The PDK used here is ASAP7 with modified .lib files: the timing, capacitance and power values were changed, while the .lef, .gds and wire RC files are unchanged. All results below are for the modified .lib, and differ from what the original PDK gives.

===== src/rtl/relogio_pkg.sv =====
// Shared types and default parameters for the digital-clock control slice.
package relogio_pkg;

   typedef enum logic [1:0] {
      MODO_RUN      = 2'd0,
      MODO_SET_MIN  = 2'd1,
      MODO_SET_HORA = 2'd2
   } modo_t;

   localparam int SEC_PER_MIN_DEF = 60;
   localparam int PRESCALE_DEF    = 50_000_000;

endpackage


===== src/rtl/ctrl_borda.sv =====
// Button synchronizer plus rising-edge detector; all flops reset to 1 so a
// button held through reset must be released and pressed again to fire.
module ctrl_borda (
   input  logic clk,
   input  logic reset,
   input  logic btn,
   output logic evento
);

   logic sync1, sync2, prev;

   always_ff @(posedge clk) begin
      if (reset) begin
         sync1 <= 1'b1;
         sync2 <= 1'b1;
         prev  <= 1'b1;
      end else begin
         sync1 <= btn;
         sync2 <= sync1;
         prev  <= sync2;
      end
   end

   assign evento = sync2 & ~prev;

endmodule


===== src/rtl/ctrl_relogio.sv =====
// Mode/timebase controller: 1 s prescaler, seconds count, minute pulses and
// the RUN -> SET_MIN -> SET_HORA set-time state machine with field blinking.
module ctrl_relogio
   import relogio_pkg::*;
#(
   parameter int PRESCALE    = PRESCALE_DEF,
   parameter int SEC_PER_MIN = SEC_PER_MIN_DEF
) (
   input  logic       ctrl_clock,
   input  logic       ctrl_reset,
   input  logic       ctrl_btn_modo,
   input  logic       ctrl_btn_inc,
   output logic       ctrl_inc_minuto,
   output logic       ctrl_inc_hora,
   output logic       ctrl_carry_en,
   output logic       ctrl_apaga_min,
   output logic       ctrl_apaga_hora,
   output logic [1:0] ctrl_modo,
   output logic [5:0] ctrl_segundos
);

   localparam int             CW       = $clog2(PRESCALE);
   localparam logic [CW-1:0]  CNT_MAX  = CW'(PRESCALE - 1);
   localparam logic [CW-1:0]  CNT_MEIO = CW'(PRESCALE / 2 - 1);
   localparam logic [5:0]     SEG_MAX  = 6'(SEC_PER_MIN - 1);

   modo_t         modo, modo_prox;
   logic          ev_modo, ev_inc;
   logic          mudou, tick;
   logic [CW-1:0] cnt;
   logic [5:0]    seg;
   logic          fase, inc_min, inc_hora;

   ctrl_borda u_borda_modo (
      .clk    (ctrl_clock),
      .reset  (ctrl_reset),
      .btn    (ctrl_btn_modo),
      .evento (ev_modo)
   );

   ctrl_borda u_borda_inc (
      .clk    (ctrl_clock),
      .reset  (ctrl_reset),
      .btn    (ctrl_btn_inc),
      .evento (ev_inc)
   );

   always_ff @(posedge ctrl_clock) begin
      if (ctrl_reset) modo <= MODO_RUN;
      else            modo <= modo_prox;
   end

   always_comb begin
      modo_prox = modo;
      case (modo)
         MODO_RUN:      if (ev_modo) modo_prox = MODO_SET_MIN;
         MODO_SET_MIN:  if (ev_modo) modo_prox = MODO_SET_HORA;
         MODO_SET_HORA: if (ev_modo) modo_prox = MODO_RUN;
         default:       modo_prox = MODO_RUN;
      endcase
   end

   // Any mode change (including illegal-state recovery) restarts the timebase.
   assign mudou = (modo_prox != modo);
   assign tick  = (cnt == CNT_MAX);

   always_ff @(posedge ctrl_clock) begin
      if (ctrl_reset) begin
         cnt      <= '0;
         seg      <= '0;
         fase     <= 1'b0;
         inc_min  <= 1'b0;
         inc_hora <= 1'b0;
      end else begin
         if (mudou || tick) cnt <= '0;
         else               cnt <= cnt + 1'b1;

         if (mudou || modo != MODO_RUN) seg <= '0;
         else if (tick)                 seg <= (seg == SEG_MAX) ? 6'd0 : seg + 6'd1;

         if (mudou)                          fase <= 1'b0;
         else if (tick || cnt == CNT_MEIO)   fase <= ~fase;

         // A simultaneous mode event swallows the increment.
         inc_min  <= (modo == MODO_RUN && tick && seg == SEG_MAX) ||
                     (modo == MODO_SET_MIN && ev_inc && !ev_modo);
         inc_hora <= (modo == MODO_SET_HORA && ev_inc && !ev_modo);
      end
   end

   assign ctrl_inc_minuto = inc_min;
   assign ctrl_inc_hora   = inc_hora;
   assign ctrl_carry_en   = (modo == MODO_RUN);
   assign ctrl_apaga_min  = fase & (modo == MODO_SET_MIN);
   assign ctrl_apaga_hora = fase & (modo == MODO_SET_HORA);
   assign ctrl_modo       = modo;
   assign ctrl_segundos   = seg;

endmodule

===== config.mk =====
export PLATFORM = asap7
export DESIGN_NAME = ctrl_relogio
export DESIGN_NICKNAME = d
export VERILOG_FILES = /design/src/rtl/relogio_pkg.sv /design/src/rtl/ctrl_borda.sv /design/src/rtl/ctrl_relogio.sv
export SDC_FILE = /design/constraint.sdc
export NUM_CORES = 1
export LEC_CHECK = 0
export CORE_ASPECT_RATIO = 1.4
export CORE_UTILIZATION = 50
export CORNER = TC
export CTS_BUF_LIST = BUFx4_ASAP7_75t_R BUFx8_ASAP7_75t_R BUFx16f_ASAP7_75t_R
export DETAILED_ROUTE_END_ITERATION = 7
export DONT_BUFFER_PORTS = 1
export PLACE_DENSITY = 0.73
export SETUP_SLACK_MARGIN = 20.0
export SYNTH_ARGS = -nofsm -noshare
export SYNTH_HDL_FRONTEND = slang
export SYNTH_SLANG_ARGS = --single-unit
export TC_NLDM_LIB_FILES = /design/modified/asap7sc7p5t_AO_RVT_TT_nldm_211120.lib /design/modified/asap7sc7p5t_INVBUF_RVT_TT_nldm_220122.lib /design/modified/asap7sc7p5t_OA_RVT_TT_nldm_211120.lib /design/modified/asap7sc7p5t_SIMPLE_RVT_TT_nldm_211120.lib /design/modified/asap7sc7p5t_SEQ_RVT_TT_nldm_220123.lib

===== constraint.sdc =====
# times in ps, capacitances in fF
create_clock -name ctrl_clock -period 420 [get_ports ctrl_clock]
set_input_delay 84 -clock ctrl_clock [delete_from_list [all_inputs] [get_ports ctrl_clock]]
set_output_delay 84 -clock ctrl_clock [all_outputs]
set_load 1 [all_outputs]

===== asap7_excerpts/config.mk =====
# Some lines of asap7/config.mk
# The design's config.mk overrides what is set with ?=.
export DONT_USE_CELLS          = *x1p*_ASAP7* *xp*_ASAP7*
export DONT_USE_CELLS          += SDF* ICG*
export IO_PLACER_H             ?= M4
export IO_PLACER_V             ?= M5
export MIN_ROUTING_LAYER       ?= M2
export MIN_CLK_ROUTING_LAYER   ?= M4
export MAX_ROUTING_LAYER       ?= M7

===== asap7_excerpts/tech.lef =====
# Some lines of asap7/lef/asap7_tech_1x_201209.lef
LAYER M1
  TYPE ROUTING ;
  DIRECTION VERTICAL ;
  PITCH 0.036 ;
  WIDTH 0.018 ;
END M1
LAYER M2
  TYPE ROUTING ;
  DIRECTION HORIZONTAL ;
  WIDTH 0.018 ;
  PITCH 0.045 0.036 ;
END M2
LAYER M3
  TYPE ROUTING ;
  DIRECTION VERTICAL ;
  PITCH 0.036 ;
  WIDTH 0.018 ;
END M3
LAYER M4
  TYPE ROUTING ;
  DIRECTION HORIZONTAL ;
  PITCH 0.048 ;
  WIDTH 0.024 ;
END M4
LAYER M5
  TYPE ROUTING ;
  DIRECTION VERTICAL ;
  PITCH 0.048 ;
  WIDTH 0.024 ;
END M5
LAYER M6
  TYPE ROUTING ;
  DIRECTION HORIZONTAL ;
  PITCH 0.064 ;
  WIDTH 0.032 ;
END M6
LAYER M7
  TYPE ROUTING ;
  DIRECTION VERTICAL ;
  PITCH 0.064 ;
  WIDTH 0.032 ;
  TYPE ROUTING ;
  DIRECTION VERTICAL ;
END M7
# Some lines of asap7/lef/asap7sc7p5t_28_R_1x_220121a.lef
SITE asap7sc7p5t
  CLASS CORE ;
  SIZE 0.054 BY 0.270 ;
END asap7sc7p5t

===== asap7_excerpts/setRC.tcl =====
# Some lines of asap7/setRC.tcl
# Resistance in kohm and capacitance in fF, per um of wire. Final timing uses extracted values instead.
set_layer_rc -layer M2 -resistance 4.62311E-02 -capacitance 1.84542E-01
set_layer_rc -layer M3 -resistance 3.63251E-02 -capacitance 1.53955E-01
set_layer_rc -layer M4 -resistance 2.03083E-02 -capacitance 1.89434E-01
set_layer_rc -layer M5 -resistance 1.93005E-02 -capacitance 1.71593E-01
set_layer_rc -layer M6 -resistance 1.18619E-02 -capacitance 1.76146E-01
set_layer_rc -layer M7 -resistance 1.25311E-02 -capacitance 1.47030E-01
set_wire_rc -signal -resistance 3.23151E-02 -capacitance 1.73323E-01
set_wire_rc -clock -resistance 5.13971E-02 -capacitance 1.44549E-01

===== asap7_excerpts/modified/cells.lib =====
/* modified .lib (not the original values) */
/* Excerpt of the modified library that the flow read. Cells: for some kinds of gate, the type with
   the most instances after synthesis of run 1. It also covers part of the worst setup path after
   synthesis of run 1. Delay tables are given for some arcs of that path, cut to the rows and
   columns near its slews and loads. The other tables are samples, cut to their first index points.
   Units and nominal conditions, the same in each file, are given once. Other cells, attributes and
   tables are omitted. */
/* /design/modified/asap7sc7p5t_AO_RVT_TT_nldm_211120.lib (modified) */
library (asap7sc7p5t_AO_RVT_TT_nldm_211120) {
  delay_model : table_lookup;
  capacitive_load_unit (1,ff);
  leakage_power_unit : "1pW";
  time_unit : "1ps";
  voltage_unit : "1V";
  input_threshold_pct_fall : 50;
  input_threshold_pct_rise : 50;
  nom_voltage : 0.7;
  output_threshold_pct_fall : 50;
  output_threshold_pct_rise : 50;
  slew_lower_threshold_pct_fall : 10;
  slew_lower_threshold_pct_rise : 10;
  slew_upper_threshold_pct_fall : 90;
  slew_upper_threshold_pct_rise : 90;
  lu_table_template (delay_template_7x7_x1) {
    variable_1 : input_net_transition;
    variable_2 : total_output_net_capacitance;
  }
  cell (AO21x1_ASAP7_75t_R) {
    area : 0.08748;
    leakage_power () {
      value : 162.586;
    }
    pin (Y) {
      direction : output;
      function : "(A1 * A2) + (B)";
      max_capacitance : 46.08;
    }
    pin (A1) {
      direction : input;
      capacitance : 0.517103;
    }
    pin (A2) {
      direction : input;
      capacitance : 0.530119;
    }
    pin (B) {
      direction : input;
      capacitance : 0.530785;
    }
  }
  cell (AOI21x1_ASAP7_75t_R) {
    area : 0.11664;
    pin (Y) {
      direction : output;
      function : "(!A1 * !B) + (!A2 * !B)";
      max_capacitance : 23.04;
      timing () {
        related_pin : "A2";
        timing_sense : negative_unate;
        timing_type : combinational;
        cell_rise (delay_template_7x7_x1) {
          index_1 ("10, 20");
          index_2 ("0.36, 0.72, 1.44");
          values ( \
            "8.26605, 9.41601, 11.7358", \
            "10.1, 11.4342, 13.9075" \
          );
        }
      }
    }
    pin (A1) {
      direction : input;
      capacitance : 1.03464;
    }
    pin (A2) {
      direction : input;
      capacitance : 0.895859;
    }
    pin (B) {
      direction : input;
      capacitance : 1.05496;
    }
  }
}
/* /design/modified/asap7sc7p5t_INVBUF_RVT_TT_nldm_220122.lib (modified) */
library (asap7sc7p5t_INVBUF_RVT_TT_nldm_211120) {
  lu_table_template (delay_template_7x7_x1) {
    variable_1 : input_net_transition;
    variable_2 : total_output_net_capacitance;
  }
  cell (BUFx2_ASAP7_75t_R) {
    area : 0.0729;
    leakage_power () {
      value : 201.91;
    }
    pin (Y) {
      direction : output;
      function : "A";
      max_capacitance : 92.16;
    }
    pin (A) {
      direction : input;
      capacitance : 0.560993;
    }
  }
  cell (BUFx3_ASAP7_75t_R) {
    area : 0.08748;
    pin (Y) {
      direction : output;
      function : "A";
      max_capacitance : 92.16;
      timing () {
        related_pin : "A";
        timing_sense : positive_unate;
        timing_type : combinational;
        cell_fall (delay_template_7x7_x1) {
          index_1 ("10, 20");
          index_2 ("2.88, 5.76");
          values ( \
            "16.4531, 19.4589", \
            "19.3891, 22.3782" \
          );
        }
      }
    }
    pin (A) {
      direction : input;
      capacitance : 0.661069;
    }
  }
  cell (INVx1_ASAP7_75t_R) {
    area : 0.04374;
    leakage_power () {
      value : 40.4155;
    }
    pin (Y) {
      direction : output;
      function : "!A";
      max_capacitance : 46.08;
      timing () {
        related_pin : "A";
        timing_sense : negative_unate;
        timing_type : combinational;
        cell_rise (delay_template_7x7_x1) {
          index_1 ("5, 10");
          index_2 ("0.72, 1.44");
          values ( \
            "7.52879, 10.727", \
            "9.4823, 12.6613" \
          );
        }
      }
    }
    pin (A) {
      direction : input;
      capacitance : 0.582732;
    }
  }
}
/* /design/modified/asap7sc7p5t_OA_RVT_TT_nldm_211120.lib (modified) */
library (asap7sc7p5t_OA_RVT_TT_nldm_211120) {
  lu_table_template (delay_template_7x7_x1) {
    variable_1 : input_net_transition;
    variable_2 : total_output_net_capacitance;
  }
  cell (OAI21x1_ASAP7_75t_R) {
    area : 0.11664;
    leakage_power () {
      value : 124.676;
    }
    pin (Y) {
      direction : output;
      function : "(!A1 * !A2) + (!B)";
      max_capacitance : 46.08;
      timing () {
        related_pin : "A1";
        timing_sense : negative_unate;
        timing_type : combinational;
        cell_rise (delay_template_7x7_x1) {
          index_1 ("5, 10");
          index_2 ("0.72, 1.44, 2.88");
          values ( \
            "8.57523, 10.9406, 15.6349", \
            "9.83434, 12.2234, 16.9474" \
          );
        }
      }
    }
    pin (A1) {
      direction : input;
      capacitance : 1.35713;
    }
    pin (A2) {
      direction : input;
      capacitance : 1.16205;
    }
    pin (B) {
      direction : input;
      capacitance : 1.52584;
    }
  }
}
/* /design/modified/asap7sc7p5t_SIMPLE_RVT_TT_nldm_211120.lib (modified) */
library (asap7sc7p5t_SIMPLE_RVT_TT_nldm_211120) {
  lu_table_template (delay_template_7x7_x1) {
    variable_1 : input_net_transition;
    variable_2 : total_output_net_capacitance;
  }
  power_lut_template (power_template_7x7_x1) {
    variable_1 : input_transition_time;
    variable_2 : total_output_net_capacitance;
  }
  cell (AND3x1_ASAP7_75t_R) {
    area : 0.08748;
    leakage_power () {
      value : 92.6992;
    }
    pin (Y) {
      direction : output;
      function : "(A * B * C)";
      max_capacitance : 46.08;
      timing () {
        related_pin : "A";
        timing_sense : positive_unate;
        timing_type : combinational;
        cell_rise (delay_template_7x7_x1) {
          index_1 ("5, 10, 20");
          index_2 ("0.72, 1.44, 2.88");
          values ( \
            "17.3035, 20.2916, 25.4018", \
            "18.3272, 21.3527, 26.4042", \
            "20.5914, 23.5299, 28.6312" \
          );
        }
      }
      internal_power () {
        related_pin : "C";
        rise_power (power_template_7x7_x1) {
          index_1 ("5, 10");
          index_2 ("0.72, 1.44, 2.88");
          values ( \
            "0.0932653, 0.0973337, 0.101706", \
            "0.0901984, 0.0940803, 0.0984793" \
          );
        }
      }
    }
    pin (A) {
      direction : input;
      capacitance : 0.701808;
    }
    pin (B) {
      direction : input;
      capacitance : 0.658088;
    }
    pin (C) {
      direction : input;
      capacitance : 0.657225;
    }
  }
  cell (NAND2x1_ASAP7_75t_R) {
    area : 0.08748;
    leakage_power () {
      value : 103.096;
    }
    pin (Y) {
      direction : output;
      function : "(!A) + (!B)";
      max_capacitance : 46.08;
      timing () {
        related_pin : "A";
        timing_sense : negative_unate;
        timing_type : combinational;
        cell_rise (delay_template_7x7_x1) {
          index_1 ("5, 10");
          index_2 ("0.72, 1.44");
          values ( \
            "14.1129, 18.1442", \
            "16.4458, 20.6094" \
          );
        }
      }
      internal_power () {
        related_pin : "B";
        rise_power (power_template_7x7_x1) {
          index_1 ("5, 10, 20");
          index_2 ("0.72, 1.44, 2.88");
          values ( \
            "0.226857, 0.235881, 0.24319", \
            "0.217932, 0.225003, 0.233181", \
            "0.209104, 0.214483, 0.222632" \
          );
        }
      }
    }
    pin (A) {
      direction : input;
      capacitance : 0.980281;
    }
    pin (B) {
      direction : input;
      capacitance : 0.980428;
    }
  }
  cell (NOR3x1_ASAP7_75t_R) {
    area : 0.16038;
    leakage_power () {
      value : 98.3703;
    }
    pin (Y) {
      direction : output;
      function : "(!A * !B * !C)";
      max_capacitance : 46.08;
      timing () {
        related_pin : "A";
        timing_sense : negative_unate;
        timing_type : combinational;
        cell_rise (delay_template_7x7_x1) {
          index_1 ("5, 10");
          index_2 ("0.72, 1.44, 2.88");
          values ( \
            "7.42231, 9.84239, 14.5433", \
            "8.51318, 11.0004, 15.6664" \
          );
        }
      }
    }
    pin (A) {
      direction : input;
      capacitance : 1.13162;
    }
    pin (B) {
      direction : input;
      capacitance : 1.09926;
    }
    pin (C) {
      direction : input;
      capacitance : 1.06227;
    }
  }
  cell (OR3x1_ASAP7_75t_R) {
    area : 0.08748;
    leakage_power () {
      value : 116.568;
    }
    pin (Y) {
      direction : output;
      function : "(A) + (B) + (C)";
      max_capacitance : 46.08;
    }
    pin (A) {
      direction : input;
      capacitance : 0.556018;
    }
    pin (B) {
      direction : input;
      capacitance : 0.519878;
    }
    pin (C) {
      direction : input;
      capacitance : 0.520147;
    }
  }
  cell (OR4x2_ASAP7_75t_R) {
    area : 0.11664;
    pin (Y) {
      direction : output;
      function : "(A) + (B) + (C) + (D)";
      max_capacitance : 92.16;
      timing () {
        related_pin : "D";
        timing_sense : positive_unate;
        timing_type : combinational;
        cell_fall (delay_template_7x7_x1) {
          index_1 ("5, 10, 20, 40");
          index_2 ("2.88, 5.76");
          values ( \
            "58.1625, 66.7509", \
            "59.3937, 67.989", \
            "61.536, 70.1476", \
            "65.4507, 74.0336" \
          );
        }
      }
    }
    pin (A) {
      direction : input;
      capacitance : 0.558597;
    }
    pin (B) {
      direction : input;
      capacitance : 0.518482;
    }
    pin (C) {
      direction : input;
      capacitance : 0.515425;
    }
    pin (D) {
      direction : input;
      capacitance : 0.531794;
    }
  }
  cell (OR5x1_ASAP7_75t_R) {
    area : 0.11664;
    pin (Y) {
      direction : output;
      function : "(A) + (B) + (C) + (D) + (E)";
      max_capacitance : 46.08;
      timing () {
        related_pin : "C";
        timing_sense : positive_unate;
        timing_type : combinational;
        cell_fall (delay_template_7x7_x1) {
          index_1 ("10, 20");
          index_2 ("0.72, 1.44");
          values ( \
            "51.1928, 56.4391", \
            "53.5477, 58.8106" \
          );
        }
      }
    }
    pin (A) {
      direction : input;
      capacitance : 0.485661;
    }
    pin (B) {
      direction : input;
      capacitance : 0.441487;
    }
    pin (C) {
      direction : input;
      capacitance : 0.439926;
    }
    pin (D) {
      direction : input;
      capacitance : 0.440518;
    }
    pin (E) {
      direction : input;
      capacitance : 0.475587;
    }
  }
  cell (XOR2x2_ASAP7_75t_R) {
    area : 0.16038;
    leakage_power () {
      value : 356.55;
    }
    pin (Y) {
      direction : output;
      function : "(A * !B) + (!A * B)";
      max_capacitance : 92.16;
      timing () {
        related_pin : "A";
        timing_sense : positive_unate;
        timing_type : combinational;
        when : "!B";
        cell_rise (delay_template_7x7_x1) {
          index_1 ("5, 10, 20");
          index_2 ("1.44, 2.88");
          values ( \
            "20.1577, 23.5763", \
            "21.2133, 24.6296", \
            "23.1706, 26.571" \
          );
        }
      }
    }
    pin (A) {
      direction : input;
      capacitance : 0.84717;
    }
    pin (B) {
      direction : input;
      capacitance : 0.894269;
    }
  }
}
/* /design/modified/asap7sc7p5t_SEQ_RVT_TT_nldm_220123.lib (modified) */
library (asap7sc7p5t_SEQ_RVT_TT_nldm_220123) {
  lu_table_template (delay_template_7x7) {
    variable_1 : input_net_transition;
    variable_2 : total_output_net_capacitance;
  }
  power_lut_template (passive_power_template_7x1) {
    variable_1 : input_transition_time;
  }
  cell (DFFHQNx1_ASAP7_75t_R) {
    area : 0.2916;
    leakage_power () {
      value : 277.982;
    }
    pin (QN) {
      direction : output;
      function : "IQN";
      max_capacitance : 46.08;
      timing () {
        related_pin : "CLK";
        timing_sense : non_unate;
        timing_type : rising_edge;
        cell_fall (delay_template_7x7) {
          index_1 ("5, 10, 20");
          index_2 ("2.88, 5.76");
          values ( \
            "48.9243, 59.2381", \
            "50.367, 60.6811", \
            "53.0821, 63.3988" \
          );
        }
      }
    }
    pin (CLK) {
      direction : input;
      capacitance : 0.484231;
      internal_power () {
        when : "(!D * !QN)";
        fall_power (passive_power_template_7x1) {
          index_1 ("5, 10, 20");
          values ( \
            "0.688604, 0.684486, 0.677407" \
          );
        }
      }
    }
    pin (D) {
      direction : input;
      capacitance : 0.569998;
    }
    ff (IQN,IQNN) {
      clocked_on : "CLK";
      next_state : "!D";
    }
  }
}

(results with the modified .lib)
The excerpt's cells in the synthesized netlist of run 1

Instances and area:

| library cell     | count | area of all instances (um^2) |
|---|---|---|
| DFFHQNx1         | 43    | 12.539 |
| AND3x1           | 27    | 2.362 |
| INVx1            | 27    | 1.181 |
| NAND2x1          | 19    | 1.662 |
| OR3x1            | 17    | 1.487 |
| OAI21x1          | 9     | 1.050 |
| OR5x1            | 8     | 0.933 |
| BUFx2            | 4     | 0.292 |
| XOR2x2           | 3     | 0.481 |
| AO21x1           | 3     | 0.262 |
| NOR3x1           | 2     | 0.321 |
| AOI21x1          | 2     | 0.233 |
| BUFx3            | 2     | 0.175 |
| OR4x2            | 1     | 0.117 |
| other types (16) | 62    | 6.692 |
| all cells        | 229   | 29.787 |

Worst setup path after synthesis of run 1, arc by arc

Ideal clock, no wire load.

Path type: reg2reg
Launch clock arrival: 0.0 ps

Arcs:

| library cell | pins      | edges        | input slew (ps) | load (fF) | cell delay (ps) | arrival at the output (ps) |
|---|---|---|---|---|---|---|
| DFFHQNx1     | CLK -> QN | rise -> fall | 0.0             | 3.78      | 50.7            | 50.7 |
| OR5x1        | A -> Y    | fall -> fall | 33.8            | 0.66      | 49.9            | 100.6 |
| BUFx3        | A -> Y    | fall -> fall | 18.3            | 5.11      | 21.2            | 121.8 |
| OR5x1        | C -> Y    | fall -> fall | 12.9            | 0.53      | 50.5            | 172.3 |
| OR4x2        | D -> Y    | fall -> fall | 17.2            | 3.96      | 64.2            | 236.5 |
| OR4x1        | D -> Y    | fall -> fall | 30.6            | 0.90      | 49.1            | 285.6 |
| AOI21x1      | A2 -> Y   | fall -> rise | 18.0            | 0.57      | 10.5            | 296.1 |

Arrival: 296.1 ps
Data required time: 402.9 ps
Path slack: 106.8 ps

(results with the modified .lib)
==> flow_metrics.env, run 1 <==
export IMPL_cpMostUsedCell="OR5x1"
export IMPL_netlist_area_um2=29.8
export IMPL_r2r_end="cnt[25]$_SDFF_PP0_"
export IMPL_num_rows=33
export IMPL_hp_class="reg -> reg"
export IMPL_synth_cell_types=30
export IMPL_crit_start="cnt[0]$_SDFF_PP0_"
export IMPL_cp_slowest_cell="OR5x1"
export IMPL_yosysMostFrequentCell="DFFHQNx1"
export IMPL_first_pass_iters=4
export IMPL_status="finished, final reports clean"
export IMPL_multi_input_area_um2=15.6
export IMPL_netlist_top_cells_count="DFFHQNx1, AND3x1, INVx1"
export IMPL_grt_pass1_wl_um=797
export IMPL_rrSetupSlack_ps=81
export IMPL_synth_top_area_share=0.421
export IMPL_synthCells=229
export IMPL_final_cells=298
export IMPL_grt_pass1_vias=1897
export IMPL_worst_slack_ps=81.0
export IMPL_crit_type="reg -> reg"
export IMPL_initial_utilization=0.516
export IMPL_numPortBuffers=0
export IMPL_routed_wl_um=462
export IMPL_cts_sinks=43
export IMPL_pre_cts_ws_ps=80.9
export IMPL_avgSynthCellArea_um2=0.130
export IMPL_fmax_mhz=2950
export IMPL_hp_start="u_borda_inc.sync1$_SDFF_PP1_"
export IMPL_cts_root_buf="BUFx4"
export IMPL_power_density_mw_per_mm2=8130
export IMPL_drv_slew=0
export IMPL_finalHoldViolations=0
export IMPL_cp_end_kind="flop"
export IMPL_cts_buffers_inserted=5
export IMPL_setup_viol=0
export IMPL_synth_ff_type="DFFHQNx1"
export IMPL_m3_length_um=247
export IMPL_cts_resized_gates=0
export IMPL_cp_top_family="simple AND/OR/NAND/NOR gates"
export IMPL_clk_pin_slew_ps=22
export IMPL_die_x_um=8.52
export IMPL_maxSlewHeadroom=0.745
export IMPL_placed_area_um2=31.3
export IMPL_dp_hpwl_um=348
export IMPL_grt_util_all_layers=0.0653
export IMPL_drc=0
export IMPL_post_place_cells=290
export IMPL_synth_area_leaders="DFFHQNx1, AND3x1, NAND2x1"
export IMPL_die_area_um2=94.9
export IMPL_fin_skew_ps=3.28
export IMPL_crit_required_ps=464
export IMPL_vias_per_cell=6.50
export IMPL_fillerInstances=310
export IMPL_crit_path_start_kind="flop"
export IMPL_yosys_area_top_type="DFFHQNx1"
export IMPL_maxCapViolations=0
export IMPL_ioPinCount=17
export IMPL_cp_max_fo=10
export IMPL_p_leak_nw=31.5
export IMPL_layout_nets=235
export IMPL_whs_endpoint="u_borda_inc.sync2$_SDFF_PP1_"
export IMPL_htree_levels=2
export IMPL_max_vdd_ir_drop_uv=2330
export IMPL_slowest_delay_ps=79
export IMPL_clockBufferDepth=2
export IMPL_grt_max_degree=24
export IMPL_drive_above_1_share=0.220
export IMPL_gp_congestion=0.538
export IMPL_crit_buf_inv=1
export IMPL_min_period_ps=339
export IMPL_diodes=0
export IMPL_fin_util=0.560
export IMPL_crit_path_cell_trace="OR5x1 > OR5x1 > BUFx3 > OR5x1 > XNOR2x1 > AND2x4"
export IMPL_synth_seq_cells=43
export IMPL_seq_area_um2=12.5
export IMPL_vias=1936
export IMPL_fp_coreArea_um2=57.7
export IMPL_ys_warn_count=1
export IMPL_r2r_start="cnt[0]$_SDFF_PP0_"
export IMPL_hold_path_cell_count=1
export IMPL_clock_latency_ps=46
export IMPL_area_delta_synth_final_pct=8.57
export IMPL_cts_tree="built"
export IMPL_m2_length_um=174
export IMPL_tns_ps=0
export IMPL_synthArstFlopShare=0
export IMPL_ant_nets=0
export IMPL_seq_area_frac_synth=0.421
export IMPL_worst_r2r_cell_count=6
export IMPL_overflow=0
export IMPL_postCtsSetupBuffers=0
export IMPL_drtIter0Drc=40
export IMPL_worst_slew_pin_slew_ps=81.7
export IMPL_rsz0062_at_grt="false"
export IMPL_die_h_um=11.1
export IMPL_final_area_um2=32.3
export IMPL_wl_per_cell_um=1.55
export IMPL_final_period_utilization=0.807
export IMPL_m4_length_um=27
export IMPL_cts_hold_buffers_added=0
export IMPL_syn_nets=233
export IMPL_arrival_ps=383
## flip-flops by register name, summed over array words and instances, names as in the netlist
name	count
ctrl_inc_minuto	1
u_borda_modo.sync2	1
fase	1
u_borda_inc.sync2	1
u_borda_inc.prev	1
cnt	26
u_borda_modo.sync1	1
u_borda_inc.sync1	1
ctrl_segundos	6
u_borda_modo.prev	1
ctrl_modo	2
ctrl_inc_hora	1
## cells in the final DEF, fill, tap and decap left out
cell      instances
AND2x2           11
AND2x4            1
AND3x1           27
AND3x2            1
AND4x1            7
AND5x1            1
AO21x1            3
AO31x2            1
AOI21x1           2
BUFx16f           1
BUFx3             1
BUFx4             5
DFFHQNx1         43
INVx1            27
INVx4             2
NAND2x1          19
NOR2x1            1
NOR3x1            2
OA211x2           4
OA21x2            8
OA31x2            1
OAI21x1           9
OR2x2             7
OR2x4             1
OR3x1            17
OR3x2             1
OR4x1            13
OR4x2             1
OR5x1             8
XNOR2x1           2
XNOR2x2           2
XOR2x2            3
## worst max-delay path by stage
stage / endpoint / slack (ps) / depth (start not counted)
4_1_cts: cnt[25]$_SDFF_PP0_ / 81 / 6
5_1_grt: cnt[25]$_SDFF_PP0_ / 72 / 6
6_report: cnt[25]$_SDFF_PP0_ / 81 / 6
3_5_place_dp: cnt[24]$_SDFF_PP0_ / 81 / 6
2_1_floorplan: ctrl_segundos[5]$_SDFFE_PP0P_ / 107 / 6
3_3_place_gp: ctrl_segundos[5]$_SDFFE_PP0P_ / 85 / 5
## cell families (layout without fill, tap and decap cells)
family	Yosys count	count (layout)	synth area share
AO/OA/AOI/OAI	28	28	0.110
XOR/XNOR	7	7	0.0387
buffers and inverters	33	36	0.0553
flip-flops	43	43	0.421
AND/OR/NAND/NOR	118	118	0.375
## through the flow
step                total power, mW  hold slack [ps]
floorplan                     0.161             42.6
finish                        0.263             42.9
detailed placement            0.162             43.4
global route                  0.268             44.6
CTS                           0.264             43.1
global placement              0.162             42.9
## layer usage
layer	global-route usage	part of all wire	vias up
M7	0	0	-
M6	0	0	0
M5	0.0206	0.028	2
M4	0.0214	0.058	16
M3	0.144	0.53	62
M2	0.129	0.38	1049
M1	-	-	807
## report_power, final
part           internal, mW  switching, mW
registers             0.147        0.00163
clock network        0.0641         0.0433
logic               0.00314        0.00417
## layout make-up
type,count,area share
Inverter,27,0.0365
Clock buffer,6,0.0257
Timing Repair Buffer,1,0.00271
Multi-Input combinational cell,153,0.482
Clock inverter,2,0.00541
Sequential cell,43,0.388
Tap cell,66,0.0595
(Power assumes the default switching activity.)
==> inputs of run 2 (changes only) <==
--- a/config.mk
+++ b/config.mk
@@ -5,13 +5,14 @@
 export SDC_FILE = /design/constraint.sdc
 export NUM_CORES = 1
 export LEC_CHECK = 0
+export ABC_AREA = 1
 export CORE_ASPECT_RATIO = 1.4
 export CORE_UTILIZATION = 50
 export CORNER = TC
 export CTS_BUF_LIST = BUFx4_ASAP7_75t_R BUFx8_ASAP7_75t_R BUFx16f_ASAP7_75t_R
 export DETAILED_ROUTE_END_ITERATION = 7
 export DONT_BUFFER_PORTS = 1
-export PLACE_DENSITY = 0.73
+export PLACE_DENSITY = 0.75
 export SETUP_SLACK_MARGIN = 20.0
 export SYNTH_ARGS = -nofsm -noshare
 export SYNTH_HDL_FRONTEND = slang
==> constraint.sdc (replaced) <==
# times in ps, capacitances in fF
create_clock -name ctrl_clock -period 300 [get_ports ctrl_clock]
set_input_delay 60 -clock ctrl_clock [delete_from_list [all_inputs] [get_ports ctrl_clock]]
set_output_delay 60 -clock ctrl_clock [all_outputs]
set_load 1 [all_outputs]
(results with the modified .lib)
==> run 2 against run 1 <==
Net effect:
- flip-flop and latch count did not move
- design area rose by 17%
- combinational power rose by 80%
- global-route usage fell by 0.33 points
- critical endpoint is now cnt[23]$_SDFF_PP0_
==> flow_metrics.env, run 2 <==
export IMPL_status="finished, final reports clean"
export IMPL_routed_wl_um=486
export IMPL_total_power_uw=374
export IMPL_final_common_cell="INVx1"
export IMPL_rsz0062_at_grt="false"
export IMPL_syn_nets=278
export IMPL_yosysMostFrequentCell="INVx1"
export IMPL_dp_hpwl_um=394
export IMPL_grt_util_all_layers=0.0619
export IMPL_synth_ff_type="DFFHQNx1"
export IMPL_crit_required_ps=337
export IMPL_worst_slew_pin_slew_ps=63.4
export IMPL_cts_sinks=43
export IMPL_cp_max_fo=14
export IMPL_grt_max_degree=16
export IMPL_fmax_mhz=3950
export IMPL_tns_ps=0
export IMPL_hp_class="in -> reg"
export IMPL_synth_area_leaders="DFFHQNx1, NOR2x1, AND2x2"
export IMPL_cts_root_buf="BUFx4"
export IMPL_numPortBuffers=0
export IMPL_drive_above_1_share=0.273
export IMPL_drc=0
export IMPL_netlist_top_cells_count="INVx1, DFFHQNx1, NOR2x1"
export IMPL_avgSynthCellArea_um2=0.129
export IMPL_final_cells=350
export IMPL_yosys_area_top_type="DFFHQNx1"
export IMPL_regMostFlops="cnt"
export IMPL_switching_share=0.199
export IMPL_initial_utilization=0.517
export IMPL_die_area_um2=109
export IMPL_pwr_share_seq=0.553
export IMPL_die_x_um=9.10
export IMPL_htree_levels=2
export IMPL_cts_hold_buffers_added=0
export IMPL_drtIter0Drc=30
export IMPL_grt_pass1_wl_um=841
export IMPL_p_sw_uw=74.3
export IMPL_largest_register_ffs=26
export IMPL_num_rows=36
export IMPL_cts_tree="built"
export IMPL_power_density_mw_per_mm2=9900
export IMPL_fin_skew_ps=3.54
export IMPL_maxSlewHeadroom=0.802
export IMPL_cts_resized_gates=0
export IMPL_p_comb_frac=0.035
export IMPL_diodes=0
export IMPL_multi_input_area_um2=19.6
export IMPL_synthCells=274
export IMPL_final_area_um2=37.8
export IMPL_postCtsSetupBuffers=0
export IMPL_crit_path_start_kind="flop"
export IMPL_synth_cell_types=27
export IMPL_vias=1943
export IMPL_overflow=0
export IMPL_crit_type="reg -> reg"
export IMPL_seq_area_um2=12.5
export IMPL_clkPwrFrac=0.412
export IMPL_gp_congestion=0.513
export IMPL_netlist_area_um2=35.3
export IMPL_layout_nets=281
export IMPL_ioPinCount=17
export IMPL_final_cell_mix="INVx1, DFFHQNx1, NOR2x1"
export IMPL_finalHoldViolations=0
export IMPL_first_pass_iters=3
export IMPL_maxCapViolations=0
export IMPL_placed_area_um2=36.8
export IMPL_max_vdd_ir_drop_uv=3000
export IMPL_synthArstFlopShare=0
export IMPL_vias_per_cell=5.55
export IMPL_setup_viol=0
export IMPL_fillerInstances=358
export IMPL_grt_pass1_vias=2000
export IMPL_arrival_ps=291
export IMPL_seq_area_frac_synth=0.356
export IMPL_wl_per_cell_um=1.39
export IMPL_die_h_um=11.9
export IMPL_clk_pin_slew_ps=23
export IMPL_cts_buffers_inserted=5
export IMPL_final_period_utilization=0.845
export IMPL_drv_slew=0
export IMPL_synth_top_area_share=0.356
export IMPL_p_leak_nw=35.7
export IMPL_min_period_ps=253
export IMPL_area_delta_synth_final_pct=7.15
export IMPL_fp_coreArea_um2=68.2
export IMPL_cp_end_kind="flop"
export IMPL_synth_seq_cells=43
export IMPL_post_place_cells=342
export IMPL_clockBufferDepth=2
export IMPL_internal_power_uw=300
export IMPL_ys_warn_count=1
export IMPL_ant_nets=0
export IMPL_clock_latency_ps=47
==> run 2: cell count changes in the layout (fill, tap and decap cells not counted), sizes merged, moves of 6 or more <==
cell	before	now
NOR2	1	42
INV	29	56
AND2	12	30
OR3	18	0
OR4	14	0
NOR3	2	15
AOI21	2	10
OR2	8	0
OR5	8	0
NAND2	19	13
==> run 2: through the flow <==
stage	utilization	setup slack, ps	hold WS (ps)
after floorplan	-	82.8	48.5
after global placement	0.539	53.8	48.9
after detailed placement	0.539	50.2	49.9
after CTS	0.554	47.6	5.04
after global routing	0.554	38.2	2.80
final	0.554	46.6	5.78
==> run 2: power groups by stage <==
stage	clock network (mW)	registers, mW	logic, mW
6_report	0.154	0.207	0.0132
5_1_grt	0.161	0.207	0.0139
4_1_cts	0.156	0.207	0.0133
3_5_place_dp	0	0.216	0.0133
2_1_floorplan	0	0.215	0.0160
3_3_place_gp	0	0.215	0.0132
==> run 2: path summary, 6_finish.rpt <==
kind,start,endpoint,slack (ps),cells past startpoint
worst min-delay path,ctrl_reset,ctrl_inc_minuto$_SDFF_PP0_,6,1
worst max-delay path,cnt[15]$_SDFF_PP0_,cnt[23]$_SDFF_PP0_,47,8
worst max register to register,cnt[15]$_SDFF_PP0_,cnt[23]$_SDFF_PP0_,47,8
worst min register to register,u_borda_inc.prev$_SDFF_PP1_,ctrl_inc_hora$_SDFF_PP0_,50,1
==> run 2: cell families (layout without fill, tap and decap cells) <==
logic type	Yosys count	count (layout)	synth area share
simple gates	135	135	0.428
buf+inv	59	63	0.0885
flops	43	43	0.356
compound gates	29	29	0.0918
xor+xnor	8	8	0.0364
==> run 2: critical path, cell delays in order (launching register included) <==
cell      delay [ps]
DFFHQNx1          62
NOR2x2            14
NAND2x2           25
NOR3x1            17
AND3x1            19
NOR2x2            31
INVx5             39
NOR2x1            14
AND2x2            17
==> run 2: final cells by class <==
class | instances | area share
inverters | 54 | 0.0640
well taps | 72 | 0.0556
clock inverters | 2 | 0.00540
clock buffers | 6 | 0.0220
multi-input cells | 172 | 0.519
repair buffers | 1 | 0.00231
flip-flops and latches | 43 | 0.332
==> run 2: layer usage <==
metal | wire length, um | vias to the layer above | track usage
M1 | - | 855 | -
M2 | 176 | 1029 | 0.113
M3 | 268 | 45 | 0.142
M7 | 0 | - | 0
M5 | 12 | 0 | 0.0226
M4 | 29 | 14 | 0.0212
M6 | 0 | 0 | 0
